===== config.mk =====
export PLATFORM = asap7
export DESIGN_NAME = turn_controller
export DESIGN_NICKNAME = d
export VERILOG_FILES = /design/src/rtl/game_pkg.sv /design/src/rtl/win_checker.sv /design/src/rtl/turn_controller.sv
export SDC_FILE = /design/constraint.sdc
export NUM_CORES = 1
export LEC_CHECK = 0
export BUFFER_PORTS_ARGS = -buffer_cell BUFx2_ASAP7_75t_R
export CAP_MARGIN = 20
export CORE_ASPECT_RATIO = 1.2
export CORE_MARGIN = 1.5
export CORE_UTILIZATION = 50
export CORNER = BC
export DETAILED_ROUTE_END_ITERATION = 6
export PLACE_DENSITY = 0.72
export SYNTH_ARGS = -nofsm -noshare
export SYNTH_HDL_FRONTEND = slang
export SYNTH_SLANG_ARGS = --single-unit

===== constraint.sdc =====
# times in ps, capacitances in fF
create_clock -name clk -period 230 [get_ports clk]
set_input_delay 11.5 -clock clk [delete_from_list [all_inputs] [get_ports clk]]
set_output_delay 11.5 -clock clk [all_outputs]
set_load 5 [all_outputs]

===== src/rtl/game_pkg.sv =====
// Shared types for the 3x3 board game: cell codes, board layout and the turn FSM states.
package game_pkg;

  typedef enum logic [1:0] {
    EMPTY = 2'b00,
    P1    = 2'b01,
    P2    = 2'b10
  } cell_t;

  // Indexed as board[row][col], both 1..3.
  typedef cell_t [3:1][3:1] board_t;

  typedef enum logic [2:0] {
    StIdle,
    StTurn,
    StTimeout,
    StCheck,
    StOver
  } tc_state_t;

  typedef struct packed {
    logic [1:0] y;
    logic [1:0] x;
  } pos_t;

endpackage


===== src/rtl/win_checker.sv =====
// Combinational board evaluation: does the given player own a full line, and is every cell taken.
module win_checker
  import game_pkg::*;
(
  input  board_t board,
  input  cell_t  player,
  output logic   line_win,
  output logic   board_full
);

  always_comb begin
    line_win   = 1'b0;
    board_full = 1'b1;
    for (int r = 1; r <= 3; r++) begin
      if (board[r][1] == player && board[r][2] == player && board[r][3] == player) begin
        line_win = 1'b1;
      end
      if (board[1][r] == player && board[2][r] == player && board[3][r] == player) begin
        line_win = 1'b1;
      end
      for (int c = 1; c <= 3; c++) begin
        if (board[r][c] == EMPTY) begin
          board_full = 1'b0;
        end
      end
    end
    if (board[1][1] == player && board[2][2] == player && board[3][3] == player) begin
      line_win = 1'b1;
    end
    if (board[1][3] == player && board[2][2] == player && board[3][1] == player) begin
      line_win = 1'b1;
    end
    // An empty line must never count as a win.
    if (player == EMPTY) begin
      line_win = 1'b0;
    end
  end

endmodule


===== src/rtl/turn_controller.sv =====
// Game sequencer: owns the board, alternates P1/P2 turns, runs the turn timer with auto-play
// fallback, and declares a winner or a draw.
module turn_controller
  import game_pkg::*;
#(
  parameter int unsigned TURN_CYCLES = 500_000_000
) (
  input  logic       clk,
  input  logic       rst_n,
  input  logic       start,
  input  logic       move,
  input  logic       attack,
  input  logic [1:0] row,
  input  logic [1:0] col,
  input  logic       end_attack_p1,
  input  logic       end_attack_p2,
  output logic       en_attack_p1,
  output logic       en_attack_p2,
  output logic       timeout,
  output logic [1:0] rand_x,
  output logic [1:0] rand_y,
  output board_t     board,
  output logic       game_over,
  output logic [1:0] winner
);

  localparam int unsigned TimerW = $clog2(TURN_CYCLES);
  localparam logic [TimerW-1:0] TimerLast = TimerW'(TURN_CYCLES - 1);

  tc_state_t         state_q, state_d;
  cell_t             player_q, player_d;
  board_t            board_q, board_d;
  logic [TimerW-1:0] timer_q, timer_d;
  logic [1:0]        rand_x_q, rand_x_d;
  logic [1:0]        rand_y_q, rand_y_d;
  pos_t              rand_q, rand_d;
  logic              manual_q, manual_d;
  logic              game_over_q, game_over_d;
  cell_t             winner_q, winner_d;

  logic       line_win, board_full;
  logic       ack, in_play, tgt_allowed, accept;
  logic [1:0] tgt_row, tgt_col;

  win_checker u_win_checker (
    .board      (board_q),
    .player     (player_q),
    .line_win   (line_win),
    .board_full (board_full)
  );

  // Free-running scan of auto-play candidates plus the delayed copy used on timeout.
  always_comb begin
    rand_x_d = (rand_x_q == 2'd3) ? 2'd1 : rand_x_q + 2'd1;
    rand_y_d = rand_y_q;
    if (rand_x_q == 2'd3) begin
      rand_y_d = (rand_y_q == 2'd3) ? 2'd1 : rand_y_q + 2'd1;
    end
    rand_d.y = rand_y_q;
    rand_d.x = rand_x_q;
    manual_d = attack & ~move;
  end

  // Decide whether this cycle's acknowledge lands on the board, and where.
  always_comb begin
    ack = ((player_q == P1) & end_attack_p1) | ((player_q == P2) & end_attack_p2);
    in_play     = (state_q == StTurn) | (state_q == StTimeout);
    tgt_row     = manual_q ? row : rand_q.y;
    tgt_col     = manual_q ? col : rand_q.x;
    tgt_allowed = manual_q | (state_q == StTimeout);
    accept = in_play & ack & tgt_allowed & (tgt_row != 2'd0) & (tgt_col != 2'd0) &
             (board_q[tgt_row][tgt_col] == EMPTY);
  end

  always_comb begin
    state_d     = state_q;
    player_d    = player_q;
    board_d     = board_q;
    timer_d     = timer_q;
    game_over_d = game_over_q;
    winner_d    = winner_q;

    unique case (state_q)
      StIdle, StOver: begin
        if (start) begin
          board_d     = '0;
          player_d    = P1;
          game_over_d = 1'b0;
          winner_d    = EMPTY;
          timer_d     = '0;
          state_d     = StTurn;
        end
      end
      StTurn: begin
        timer_d = timer_q + 1'b1;
        if (timer_q == TimerLast) begin
          state_d = StTimeout;
        end
        if (accept) begin
          board_d[tgt_row][tgt_col] = player_q;
          state_d = StCheck;
        end
      end
      StTimeout: begin
        if (accept) begin
          board_d[tgt_row][tgt_col] = player_q;
          state_d = StCheck;
        end
      end
      StCheck: begin
        if (line_win) begin
          game_over_d = 1'b1;
          winner_d    = player_q;
          state_d     = StOver;
        end else if (board_full) begin
          game_over_d = 1'b1;
          winner_d    = EMPTY;
          state_d     = StOver;
        end else begin
          player_d = (player_q == P1) ? P2 : P1;
          timer_d  = '0;
          state_d  = StTurn;
        end
      end
      default: state_d = StIdle;
    endcase
  end

  always_ff @(posedge clk or negedge rst_n) begin
    if (!rst_n) begin
      state_q     <= StIdle;
      player_q    <= P1;
      board_q     <= '0;
      timer_q     <= '0;
      rand_x_q    <= 2'd1;
      rand_y_q    <= 2'd1;
      rand_q      <= '{y: 2'd1, x: 2'd1};
      manual_q    <= 1'b0;
      game_over_q <= 1'b0;
      winner_q    <= EMPTY;
    end else begin
      state_q     <= state_d;
      player_q    <= player_d;
      board_q     <= board_d;
      timer_q     <= timer_d;
      rand_x_q    <= rand_x_d;
      rand_y_q    <= rand_y_d;
      rand_q      <= rand_d;
      manual_q    <= manual_d;
      game_over_q <= game_over_d;
      winner_q    <= winner_d;
    end
  end

  assign en_attack_p1 = in_play & (player_q == P1);
  assign en_attack_p2 = in_play & (player_q == P2);
  assign timeout      = (state_q == StTimeout);
  assign rand_x       = rand_x_q;
  assign rand_y       = rand_y_q;
  assign board        = board_q;
  assign game_over    = game_over_q;
  assign winner       = winner_q;

endmodule

==> out/summary.txt, run 1 <==
FLOW RUN
------------------------------------------------------------------------------------------
Max-cap check violation count ...............................................            0

STATUS
------------------------------------------------------------------------------------------
Violated checks ............................................................. negative setup slack
Outcome ..................................................................... finished with violations

DIE
------------------------------------------------------------------------------------------
FP Rows .....................................................................           44
Placeable Area ..............................................................      119 µm²
Chip width ..................................................................      13.1 µm
Die Height ..................................................................      15.1 µm
Top-level I/O count .........................................................           39
Die footprint ...............................................................      197 µm²
Effective utilization at floorplan ..........................................        50.9%

CTS
------------------------------------------------------------------------------------------
Clock sink count ............................................................           64
Buffer type at the clock tree root .......................................... BUFx4_ASAP7_75t_R
TritonCTS clock tree ........................................................         done
H-tree lvl count ............................................................            3
Max Root-Sink Buffers .......................................................            2
Clock buffer count from CTS .................................................            9
Clock edge transition at the registers on the reported setup and hold paths .        15 ps
Insertion delay of the later-clocked pin in the worst-skew pair .............        46 ps

POWER
------------------------------------------------------------------------------------------
Max VDD drop ................................................................    10,700 µV
P_leak ......................................................................      47.8 nW
Pwr Density ................................................................. 28,500 mW/mm²

PLACE
------------------------------------------------------------------------------------------
HPWL after detailed placement ...............................................      1.02 mm
GP Congestion ...............................................................        0.579
Count of buffers from port buffering ........................................           38

DRT
------------------------------------------------------------------------------------------
Via-to-Cell Ratio ...........................................................         6.69
Detail-routed net length per standard cell ..................................      1.81 µm
Aggregate routed wire length ................................................      1.33 mm
M3 wire length ..............................................................       770 µm
M4 Wirelength ...............................................................        97 µm
First-pass iteration count of the detailed router ...........................            4
Via count ...................................................................        4,937
Starting DRT DRC Count ......................................................           92
DRC violations left .........................................................            0
M2 wire length ..............................................................       422 µm
Count of antenna-violating nets left after detailed routing .................            0

LAYOUT
------------------------------------------------------------------------------------------
Count of fill cells added during filler insertion ...........................          684
Share of cells above drive strength 1 .......................................        39.1%
Final cell utilization of the core ..........................................        66.6%
Layout Area Growth over Synthesis ...........................................        30.8%
Final antenna diode count ...................................................            0
Net count, final ............................................................          658

TIMING
------------------------------------------------------------------------------------------
Post-route setup slack ......................................................     -40.1 ps
Post-layout min period ......................................................       270 ps
Unrepaired setup endpoints after global routing .............................         true
Pins over their slew limit ..................................................            0
Final period utilization ....................................................         117%
Hold_ws .....................................................................      2.58 ps
Hold Violations, Final ......................................................            0
Worst-margin pin slew .......................................................      68.8 ps
Slew headroom ...............................................................        78.5%
Final Skew ..................................................................      2.53 ps
Final number of setup-violating endpoints ...................................           55
Final total negative setup slack ............................................     -1548 ps
Maximum achievable frequency ................................................     3700 MHz

HOLD PATH
------------------------------------------------------------------------------------------
Class of the most critical hold timing path ................................. input pin to flip-flop
Hold endpoint ...............................................................     manual_q
Hold path depth .............................................................            5
Origin of the worst min-delay path ..........................................         move

CRITICAL PATH
------------------------------------------------------------------------------------------
Required @ worst endpoint ...................................................       262 ps
CP Data Arrival Time ........................................................       302 ps
Worst-case reg-to-reg path depth ............................................           11
Origin of the critical flop-to-flop path ....................................  player_q[1]
Critical path type .......................................................... flip-flop to flip-flop
Critical path peak fanout ...................................................            6
Critical path startpoint category ...........................................    flip-flop
Capture point of the worst reg-to-reg path ..................................  timer_q[15]
Setup slack of the worst register-to-register path ..........................       -40 ps
Endpoint kind of the worst setup timing path ................................    flip-flop

SYNTH
------------------------------------------------------------------------------------------
Cells after Synth ...........................................................          441
Share of flip-flops with an asynchronous set or reset after synthesis .......         100%
Cell type contributing the most total cell area after synthesis ............. DFFASRHQNx1_ASAP7_75t_R
Main synth FF type .......................................................... DFFASRHQNx1_ASAP7_75t_R
Seq/Total Area, Yosys .......................................................        39.9%
Area fraction of the dominant cell type after synthesis .....................        39.9%
Dominant cell by count in the synthesized netlist ........................... INVx1_ASAP7_75t_R
Per-instance average area after synthesis ...................................    0.138 µm²
Commonest cells in the synthesized netlist .................................. 67 x INVx1_ASAP7_75t_R, 64 x DFFASRHQNx1_ASAP7_75t_R, 37 x AO21x1_ASAP7_75t_R, 36 x OR3x1_ASAP7_75t_R, 29 x OR4x1_ASAP7_75t_R
Number of register bits inferred by synthesis ...............................           64
Yosys warning total .........................................................            1
Combined area of all synthesized cells ......................................     60.8 µm²
Main area contributors after synthesis ...................................... DFFASRHQNx1_ASAP7_75t_R 40%, AO21x1_ASAP7_75t_R 5.3%, OR3x1_ASAP7_75t_R 5.2%
Distinct cells, synth .......................................................           41

GLOBAL ROUTING
------------------------------------------------------------------------------------------
GRT Resource Usage Total ....................................................        8.38%
Pin count of the biggest net entering global routing ........................           40
Aggregate global routing overflow ...........................................            0
Global-route wire length before repair ......................................      2.14 mm
Number of global-route vias before repair ...................................        4,647

==> critical path, cell delays in order, from the launching register on <==
cell and delay (ps):
DFFASRHQNx1_ASAP7_75t_R 47, BUFx3_ASAP7_75t_R 22, BUFx6f_ASAP7_75t_R 15, XNOR2x1_ASAP7_75t_R 15, NAND2x1_ASAP7_75t_R 11, AO31x2_ASAP7_75t_R 19, AND4x1_ASAP7_75t_R 28, AO21x1_ASAP7_75t_R 19
OAI21x1_ASAP7_75t_R 21, BUFx6f_ASAP7_75t_R 22, OR4x1_ASAP7_75t_R 25, AOI21x1_ASAP7_75t_R 9
==> final cells by class <==
type	instances	area (µm²)	share of cell area [%]
clock buffer	14	1.55	1.94
tie	64	2.80	3.52
tap	88	2.57	3.23
sequential	64	24.3	30.5
timing repair buffer	156	13.8	17.3
multi-input combinational	284	31.4	39.6
inverter	68	3.08	3.87
==> report_power, final <==
part | switching, mW | internal [mW]
Sequential | 0.0420 | 0.361
Combinational | 0.799 | 0.763
Clock | 0.140 | 0.158
Total | 0.981 | 1.28
==> state kept, by name, summed over array words and instances, names as in the netlist <==
register and cells:
board 18, player_q 2, rand_x 2, manual_q 1, state_q 3, game_over 1
winner 2, timer_q 29, rand_y 2, rand_q 4
==> stage by stage <==
stage / power, mW / instance area (µm²) / worst slack [ps] / instances
2_1_floorplan: 1.57 / 64.1 / -20.7 / 504
3_3_place_gp: 1.81 / 75.7 / -33.8 / 705
3_5_place_dp: 1.83 / 75.7 / -35.6 / 705
4_1_cts: 2.22 / 78.9 / -33.7 / 735
5_1_grt: 2.33 / 79.5 / -43.4 / 738
6_report: 2.26 / 79.5 / -40.1 / 738
==> kinds of logic after synthesis <==
kind of cell	synth area share [%]
AND/OR/NAND/NOR	23.4
buffers and inverters	9.57
XOR/XNOR	5.06
AO/OA/AOI/OAI	21.9
other	0.0720
flip-flops	39.9
==> placed cells by master (no fill, tap or decap), drive strengths merged <==
cell,instances
AND4,9
NAND3,5
NAND2,16
OA211,5
AO221,6
AND3,12
NOR2,12
AO31,1
OR5,2
AOI211,1
OAI22,18
OA22,1
BUF,170
OAI21,16
AND2,14
OA31,1
XNOR2,3
TIEHI,64
XOR2,16
INV,68
OR4,29
AOI21,9
AO21,37
AND5,6
AOI22,1
OR3,36
AO211,1
DFFASRHQN,64
OR2,9
OA21,15
AO22,2
AO32,1
==> repair_timing <==
item,CTS,global route
pin swaps,21,20
hold endpoints to repair,28,0
setup buffers,6,2
setup endpoints to repair,55,55
hold buffers,9,0
resized for setup,8,9
cloned,2,2
==> worst max path at each step <==
stage / start / endpoint / cells past startpoint / slack, ps
2_1_floorplan: timer_q[0] / timer_q[28] / 8 / -21
3_3_place_gp: player_q[1] / board[16] / 11 / -34
3_5_place_dp: player_q[1] / board[16] / 11 / -36
4_1_cts: player_q[0] / timer_q[14] / 11 / -34
5_1_grt: player_q[0] / timer_q[21] / 11 / -43
6_report: player_q[1] / timer_q[15] / 11 / -40
==> per-layer routing <==
layer / vias to the layer above / global-route usage [%] / part of all wire [%]
M1: 1889 / - / -
M2: 2712 / 16.3 / 32
M3: 281 / 19.6 / 58
M4: 55 / 1.62 / 7.3
M5: 0 / 2.60 / 3.2
M6: 0 / 0 / 0
M7: - / 0 / 0
Power figures use the tool's default switching activity.
==> inputs of run 2 (changes only) <==
--- a/config.mk
+++ b/config.mk
@@ -9,10 +9,10 @@
 export CAP_MARGIN = 20
 export CORE_ASPECT_RATIO = 1.2
 export CORE_MARGIN = 1.5
-export CORE_UTILIZATION = 50
+export CORE_UTILIZATION = 55
 export CORNER = BC
 export DETAILED_ROUTE_END_ITERATION = 6
-export PLACE_DENSITY = 0.72
+export PLACE_DENSITY = 0.78
 export SYNTH_ARGS = -nofsm -noshare
 export SYNTH_HDL_FRONTEND = slang
 export SYNTH_SLANG_ARGS = --single-unit
==> run 2 against run 1 <==
  * The flow still finishes with violations (negative setup slack)
  * Largest cell class unchanged
  * Critical endpoint is now timer_q[19]
  * Clock power grew 2%
  * Core utilization up 7.1 points
  * Non-clock buffer count increased by 1
  * Global-route usage up 0.39 points
==> out/summary.txt, run 2 (synthesized netlist as in run 1, its figures left out) <==
DRT
------------------------------------------------------------------------------------------
Count of antenna-violating nets left after detailed routing .................            0   unchanged
Aggregate routed wire length ................................................      1.33 mm   -0.60%
Starting DRT DRC Count ......................................................          119   +29%
Via count ...................................................................        4,929   -0.16%
DRC violations left .........................................................            0   unchanged
First-pass iteration count of the detailed router ...........................            4   unchanged
Detail-routed net length per standard cell ..................................      1.80 µm   -0.19%
Via-to-Cell Ratio ...........................................................         6.71   +0.25%

DIE
------------------------------------------------------------------------------------------
FP Rows .....................................................................           42   -4.5%
Effective utilization at floorplan ..........................................        56.1%   +5.1 points
Die Height ..................................................................      14.5 µm   -3.7%
Top-level I/O count .........................................................           39   unchanged
Placeable Area ..............................................................      108 µm²   -9.2%
Die footprint ...............................................................      183 µm²   -7.2%
Chip width ..................................................................      12.6 µm   -3.6%

TIMING
------------------------------------------------------------------------------------------
Slew headroom ...............................................................        78.5%   about the same
Final period utilization ....................................................         118%   +1.0 points
Hold_ws .....................................................................      2.96 ps   +0.381 ps
Post-route setup slack ......................................................     -42.5 ps   -2.38 ps
Worst-margin pin slew .......................................................      68.9 ps   +0.0893 ps
Pins over their slew limit ..................................................            0   unchanged
Final Skew ..................................................................      2.91 ps   +0.379 ps
Unrepaired setup endpoints after global routing .............................         true
Post-layout min period ......................................................       272 ps   +2.38 ps
Hold Violations, Final ......................................................            0   unchanged
Maximum achievable frequency ................................................     3670 MHz   -0.87%
Final number of setup-violating endpoints ...................................           55   unchanged
Final total negative setup slack ............................................     -1340 ps   +208 ps

CRITICAL PATH
------------------------------------------------------------------------------------------
CP endpoint .................................................................  timer_q[19]
Capture point of the worst reg-to-reg path ..................................  timer_q[19]
Setup crit start ............................................................  player_q[1]
Required @ worst endpoint ...................................................       262 ps   about the same
Slowest cell on crit path ................................................... DFFASRHQNx1_ASAP7_75t_R
Crit-path max cell delay ....................................................        50 ps   +3 ps
Critical path type .......................................................... flip-flop to flip-flop
Critical path peak fanout ...................................................           13   +7
CP Data Arrival Time ........................................................       304 ps   +2 ps
Cell Chain, Critical Path ................................................... BUFx3, XOR2x2, OR4x1, AO211x2, AND4x2, AO21x1, OAI21x1, BUFx6f, OR3x1, AOI21x1
Critical path startpoint category ...........................................    flip-flop
Worst-case reg-to-reg path depth ............................................           10   -1
Origin of the critical flop-to-flop path ....................................  player_q[1]
Endpoint kind of the worst setup timing path ................................    flip-flop
Setup slack of the worst register-to-register path ..........................       -42 ps   -2 ps

GLOBAL ROUTING
------------------------------------------------------------------------------------------
Number of global-route vias before repair ...................................        4,599   -1.0%
GRT Resource Usage Total ....................................................        8.77%   +0.39 points
Global-route wire length before repair ......................................      2.12 mm   -1.2%
Pin count of the biggest net entering global routing ........................           40   unchanged
Aggregate global routing overflow ...........................................            0   unchanged

CTS
------------------------------------------------------------------------------------------
Clock buffer count from CTS .................................................            9   unchanged
Max Root-Sink Buffers .......................................................            2   unchanged
Insertion delay of the later-clocked pin in the worst-skew pair .............        46 ps   about the same
Clock sink count ............................................................           64   unchanged
H-tree lvl count ............................................................            3   unchanged
Clock edge transition at the registers on the reported setup and hold paths .        15 ps   about the same
Buffer type at the clock tree root .......................................... BUFx4_ASAP7_75t_R
TritonCTS clock tree ........................................................         done

STATUS
------------------------------------------------------------------------------------------
Outcome ..................................................................... finished with violations
Violated checks ............................................................. negative setup slack

POWER
------------------------------------------------------------------------------------------
Logic gate share of total power .............................................        68.5%   -0.5 points
Total power of the final layout .............................................      2.25 mW   -0.77%
Switching share of power ....................................................        43.2%   -0.16 points
Part of the total power dissipated in sequential elements ...................        17.9%   about the same
Max VDD drop ................................................................    13,300 µV   +25%
Switching Power .............................................................       970 µW   -1.1%
Share of power burned in the clock network ..................................        13.5%   +0.3 points
P_leak ......................................................................      48.4 nW   +1.3%
Pwr Density ................................................................. 28,100 mW/mm²   -1.2%
Total internal power ........................................................      1.28 mW   -0.49%

LAYOUT
------------------------------------------------------------------------------------------
Commonest non-fill, non-tap cells in the layout ............................. 92 x BUFx3_ASAP7_75t_R, 64 x INVx1_ASAP7_75t_R, 64 x DFFASRHQNx1_ASAP7_75t_R, 64 x TIEHIx1_ASAP7_75t_R, 49 x BUFx2_ASAP7_75t_R
Layout Area Growth over Synthesis ...........................................        31.4%
Count of fill cells added during filler insertion ...........................          560   -18%
Largest reg by FF count .....................................................      timer_q
Final cell utilization of the core ..........................................        73.7%   +7.1 points
Net count, final ............................................................          659   +0.15%
Share of cells above drive strength 1 .......................................        39.2%   +0.094 points
Number of flip-flops in the largest register ................................           29   unchanged
Flip-flop and latch area ....................................................     24.3 µm²   unchanged
Final antenna diode count ...................................................            0   unchanged
Most frequent standard cell in the layout excluding fill and tap cells ...... BUFx3_ASAP7_75t_R
Combined area of the multi-input logic cells ................................     31.5 µm²   about the same

HOLD PATH
------------------------------------------------------------------------------------------
Class of the most critical hold timing path ................................. input pin to flip-flop
Hold path depth .............................................................            5   unchanged

PLACE
------------------------------------------------------------------------------------------
GP Congestion ...............................................................        0.583   +0.67%
Count of buffers from port buffering ........................................           38   unchanged
HPWL after detailed placement ...............................................      1.01 mm   -0.99%

FLOW RUN
------------------------------------------------------------------------------------------
Max-cap check violation count ...............................................            0   unchanged

-- run 2: per-stage QoR --
step | std cells | setup slack (ps) | area, µm²
final | 735 | -42.5 | 79.9
after global routing | 735 | -43.8 | 79.9
after CTS | 726 | -39.4 | 78.6
after detailed placement | 700 | -37.9 | 75.7
after global placement | 700 | -32.7 | 75.7
after floorplan | 504 | -20.7 | 64.1
-- run 2: per-layer routing --
metal	routed length [µm]	global-route usage, %
M7	0	0
M4	100	1.26
M5	42	2.99
M2	416	16.7
M6	0	0
M3	765	21.1
-- run 2: worst max-delay path, delay by kind of cell (launching register included) --
| kind | cells | cell delay, ps |
|---|---|---|
| flip-flops | 1 | 50 |
| AO/OA/AOI/OAI | 4 | 65 |
| buffers and inverters | 2 | 45 |
| AND/OR/NAND/NOR | 3 | 66 |
| XOR/XNOR | 1 | 26 |
-- run 2: worst min path at each step --
stage / from / slack (ps) / end
after floorplan: rst_n / -14 / player_q[0]
after detailed placement: attack / 26 / manual_q
final: move / 3 / manual_q
after global routing: move / 2 / manual_q
after global placement: attack / 27 / manual_q
after CTS: move / 2 / manual_q
-- run 2: power groups by stage --
stage	logic (mW)	clock network, mW	registers, mW
5_1_grt	1.59	0.317	0.406
4_1_cts	1.48	0.304	0.402
3_5_place_dp	1.44	0	0.410
3_3_place_gp	1.42	0	0.408
6_report	1.54	0.304	0.403
2_1_floorplan	1.15	0	0.418
-- run 2: final cells by class --
type / count / area share (%)
Tie cell: 64 / 3.51
Tap cell: 84 / 3.07
Clock buffer: 14 / 1.99
Multi-Input combinational cell: 284 / 39.4
Timing Repair Buffer: 157 / 17.8
Inverter: 68 / 3.85
Sequential cell: 64 / 30.4
-- run 2: what timing repair did --
action,in CTS,in global routing
pin swaps,10,17
setup buffers,2,9
endpoints found under the setup margin,55,55
gates cloned,1,1
hold endpoints to repair,29,0
hold buffers,9,0
resized for setup,9,10
==> inputs of run 3 (changes only) <==
--- a/config.mk
+++ b/config.mk
@@ -8,11 +8,10 @@
 export BUFFER_PORTS_ARGS = -buffer_cell BUFx2_ASAP7_75t_R
 export CAP_MARGIN = 20
 export CORE_ASPECT_RATIO = 1.2
-export CORE_MARGIN = 1.5
-export CORE_UTILIZATION = 55
+export CORE_UTILIZATION = 45
 export CORNER = BC
 export DETAILED_ROUTE_END_ITERATION = 6
-export PLACE_DENSITY = 0.78
+export PLACE_DENSITY = 0.66
 export SYNTH_ARGS = -nofsm -noshare
 export SYNTH_HDL_FRONTEND = slang
 export SYNTH_SLANG_ARGS = --single-unit
==> run 3 against run 2 <==
  * The run still ends with negative setup slack unresolved
  * Critical path depth did not move
  * Clock skew rose by 0.46 ps
  * Clock power rose by 5%
  * Global-route usage grew 0.27 points
  * Total power down 3.7%
  * Combinational power decreased by 6%
  * Non-clock buffer count fell by 11
  * Final cell count is 0.54% lower
  * Wire length shrank 1.4%
  * Die area is 1.6% higher
  * Critical endpoint is now timer_q[1]
  * Highest routed layer unchanged
==> out/summary.txt, run 3 (synthesized netlist as in run 1, its figures left out) <==
POWER
------------------------------------------------------------------------------------------
Total power of the final layout .............................................      2.16 mW   -3.7%
Pwr Density ................................................................. 27,600 mW/mm²   -1.8%
P_leak ......................................................................      46.3 nW   -4.3%
Max VDD drop ................................................................    13,000 µV   -2.0%

CTS
------------------------------------------------------------------------------------------
Clock sink count ............................................................           64   unchanged
H-tree lvl count ............................................................            3   unchanged
Clock buffer count from CTS .................................................            9   unchanged
Max Root-Sink Buffers .......................................................            2   unchanged
Insertion delay of the later-clocked pin in the worst-skew pair .............        48 ps   +2 ps
Buffer type at the clock tree root .......................................... BUFx4_ASAP7_75t_R
TritonCTS clock tree ........................................................         done
Clock edge transition at the registers on the reported setup and hold paths .        15 ps   about the same

HOLD PATH
------------------------------------------------------------------------------------------
Hold endpoint ...............................................................     manual_q
Origin of the worst min-delay path ..........................................         move
Hold path depth .............................................................            5   unchanged
Class of the most critical hold timing path ................................. input pin to flip-flop

CRITICAL PATH
------------------------------------------------------------------------------------------
Origin of the critical flop-to-flop path ....................................  player_q[1]
Slowest cell on crit path ................................................... DFFASRHQNx1_ASAP7_75t_R
Logic depth of the worst setup path including buffers .......................           10   unchanged
Setup slack of the worst register-to-register path ..........................       -35 ps   +8 ps
Capture point of the worst reg-to-reg path ..................................   timer_q[1]
Critical path peak fanout ...................................................           10   -3
Cell family contributing the most delay on the critical path ................ simple AND/OR/NAND/NOR gates
Endpoint kind of the worst setup timing path ................................    flip-flop
Worst-case reg-to-reg path depth ............................................           10   unchanged
CP Data Arrival Time ........................................................       298 ps   -7 ps
Critical path type .......................................................... flip-flop to flip-flop
Cell Chain, Critical Path ................................................... BUFx6f, XOR2x2, OR4x1, OR3x1, AND4x1, AO21x1, OAI21x1, BUFx6f, OR2x2, AO21x1
Number of buffers and inverters on the critical path ........................            2   unchanged
Critical path startpoint category ...........................................    flip-flop
Crit-path max cell delay ....................................................        47 ps   -3 ps
Required @ worst endpoint ...................................................       263 ps   about the same

DIE
------------------------------------------------------------------------------------------
Effective utilization at floorplan ..........................................        46.5%   -9.6 points
Top-level I/O count .........................................................           39   unchanged
Die Height ..................................................................      14.7 µm   +1.5%
Chip width ..................................................................      12.6 µm   +0.10%
Placeable Area ..............................................................      131 µm²   +21%
Die footprint ...............................................................      186 µm²   +1.6%
FP Rows .....................................................................           46   +9.5%

TIMING
------------------------------------------------------------------------------------------
Worst-margin pin slew .......................................................      75.7 ps   +6.77 ps
Final number of setup-violating endpoints ...................................           55   unchanged
Post-route setup slack ......................................................     -34.8 ps   +7.73 ps
Maximum achievable frequency ................................................     3780 MHz   +2.9%
Post-layout min period ......................................................       265 ps   -7.73 ps
Final total negative setup slack ............................................     -1352 ps   -12.6 ps
Unrepaired setup endpoints after global routing .............................         true
Final period utilization ....................................................         115%   -3.4 points
Hold Violations, Final ......................................................            0   unchanged
Hold_ws .....................................................................      2.38 ps   -0.572 ps
Slew headroom ...............................................................        76.3%   -2.1 points
Pins over their slew limit ..................................................            0   unchanged
Final Skew ..................................................................      3.37 ps   +0.462 ps

LAYOUT
------------------------------------------------------------------------------------------
Largest reg by FF count .....................................................      timer_q
Final cell utilization of the core ..........................................        59.9%   -14 points
Final antenna diode count ...................................................            0   unchanged
Share of cells above drive strength 1 .......................................        37.6%   -1.6 points
Layout Area Growth over Synthesis ...........................................        28.9%
Commonest non-fill, non-tap cells in the layout ............................. 88 x BUFx3_ASAP7_75t_R, 64 x INVx1_ASAP7_75t_R, 64 x DFFASRHQNx1_ASAP7_75t_R, 64 x TIEHIx1_ASAP7_75t_R, 47 x BUFx2_ASAP7_75t_R
Net count, final ............................................................          647   -1.8%
Number of flip-flops in the largest register ................................           29   unchanged
Post-route non-filler standard cell count ...................................          731   -0.54%
Most frequent standard cell in the layout excluding fill and tap cells ...... BUFx3_ASAP7_75t_R

DRT
------------------------------------------------------------------------------------------
First-pass iteration count of the detailed router ...........................            4   unchanged
Detail-routed net length per standard cell ..................................      1.79 µm   -0.89%
M4 Wirelength ...............................................................        70 µm   -30%
M2 wire length ..............................................................       463 µm   +11%
Count of antenna-violating nets left after detailed routing .................            0   unchanged
DRC violations left .........................................................            0   unchanged
Via-to-Cell Ratio ...........................................................         6.58   -1.8%
M3 wire length ..............................................................       721 µm   -5.8%
Aggregate routed wire length ................................................      1.31 mm   -1.4%
Starting DRT DRC Count ......................................................          117   -1.7%
Via count ...................................................................        4,812   -2.4%

PLACE
------------------------------------------------------------------------------------------
Placed instance count .......................................................          706   +0.86%
Count of buffers from port buffering ........................................           38   unchanged
GP Congestion ...............................................................        0.574   -1.5%
HPWL after detailed placement ...............................................      1.02 mm   +0.86%

FLOW RUN
------------------------------------------------------------------------------------------
Max-cap check violation count ...............................................            0   unchanged

GLOBAL ROUTING
------------------------------------------------------------------------------------------
Pin count of the biggest net entering global routing ........................           40   unchanged
Global-route wire length before repair ......................................      2.17 mm   +2.3%
GRT Resource Usage Total ....................................................        9.03%   +0.27 points
Aggregate global routing overflow ...........................................            0   unchanged
Number of global-route vias before repair ...................................        4,654   +1.2%

STATUS
------------------------------------------------------------------------------------------
Outcome ..................................................................... finished with violations
Violated checks ............................................................. negative setup slack

==> run 3: final cells by class <==
cell class | instances | area [µm²]
fill | 711 | 52.5
clock buffer | 12 | 1.50
clock inverter | 2 | 0.160
tie | 64 | 2.80
multi-input combinational | 283 | 31.2
tap | 92 | 2.68
sequential | 64 | 24.3
timing repair buffer | 146 | 12.7
inverter | 68 | 3.05
==> run 3: what timing repair did <==
item | CTS | global route
hold endpoints to repair | 33 | 0
pin swaps | 2 | 1
hold buffers | 9 | 0
setup buffers | 2 | 1
resized for setup | 2 | 0
endpoints found under the setup margin | 55 | 55
==> run 3: routing by layer <==
layer / global-route usage, % / vias to the layer above / part of all wire, %
M1: - / 1866 / -
M6: 0 / 0 / 0
M2: 18.2 / 2661 / 35
M5: 3.33 / 0 / 3.8
M3: 20.5 / 236 / 55
M4: 1.63 / 49 / 5.4
M7: 0 / - / 0
==> run 3: through the flow <==
step / setup slack (ps) / area (µm²)
2_1_floorplan: -20.7 / 64.1
3_5_place_dp: -30.5 / 75.7
3_3_place_gp: -28.2 / 75.7
4_1_cts: -32.4 / 78.2
6_report: -34.8 / 78.3
5_1_grt: -39.9 / 78.3
==> run 3: tightest hold or removal path, delay by kind of cell <==
kind / cells / cell delay [ps]
AND/OR/NAND/NOR: 1 / 12
buffers and inverters: 4 / 38
==> run 3: worst max-delay path by stage <==
| stage | startpoint | to | slack (ps) |
|---|---|---|---|
| after CTS | player_q[1] | timer_q[19] | -32 |
| after global routing | player_q[1] | timer_q[19] | -40 |
| after floorplan | timer_q[0] | timer_q[28] | -21 |
| final | player_q[1] | timer_q[1] | -35 |
| after global placement | player_q[1] | timer_q[1] | -28 |
| after detailed placement | player_q[1] | timer_q[1] | -31 |
==> run 3: power by group <==
part	total (mW)	switching (mW)	internal [mW]
Clock	0.318	0.153	0.166
Combinational	1.44	0.761	0.681
Sequential	0.402	0.0414	0.361
Total	2.16	0.955	1.21
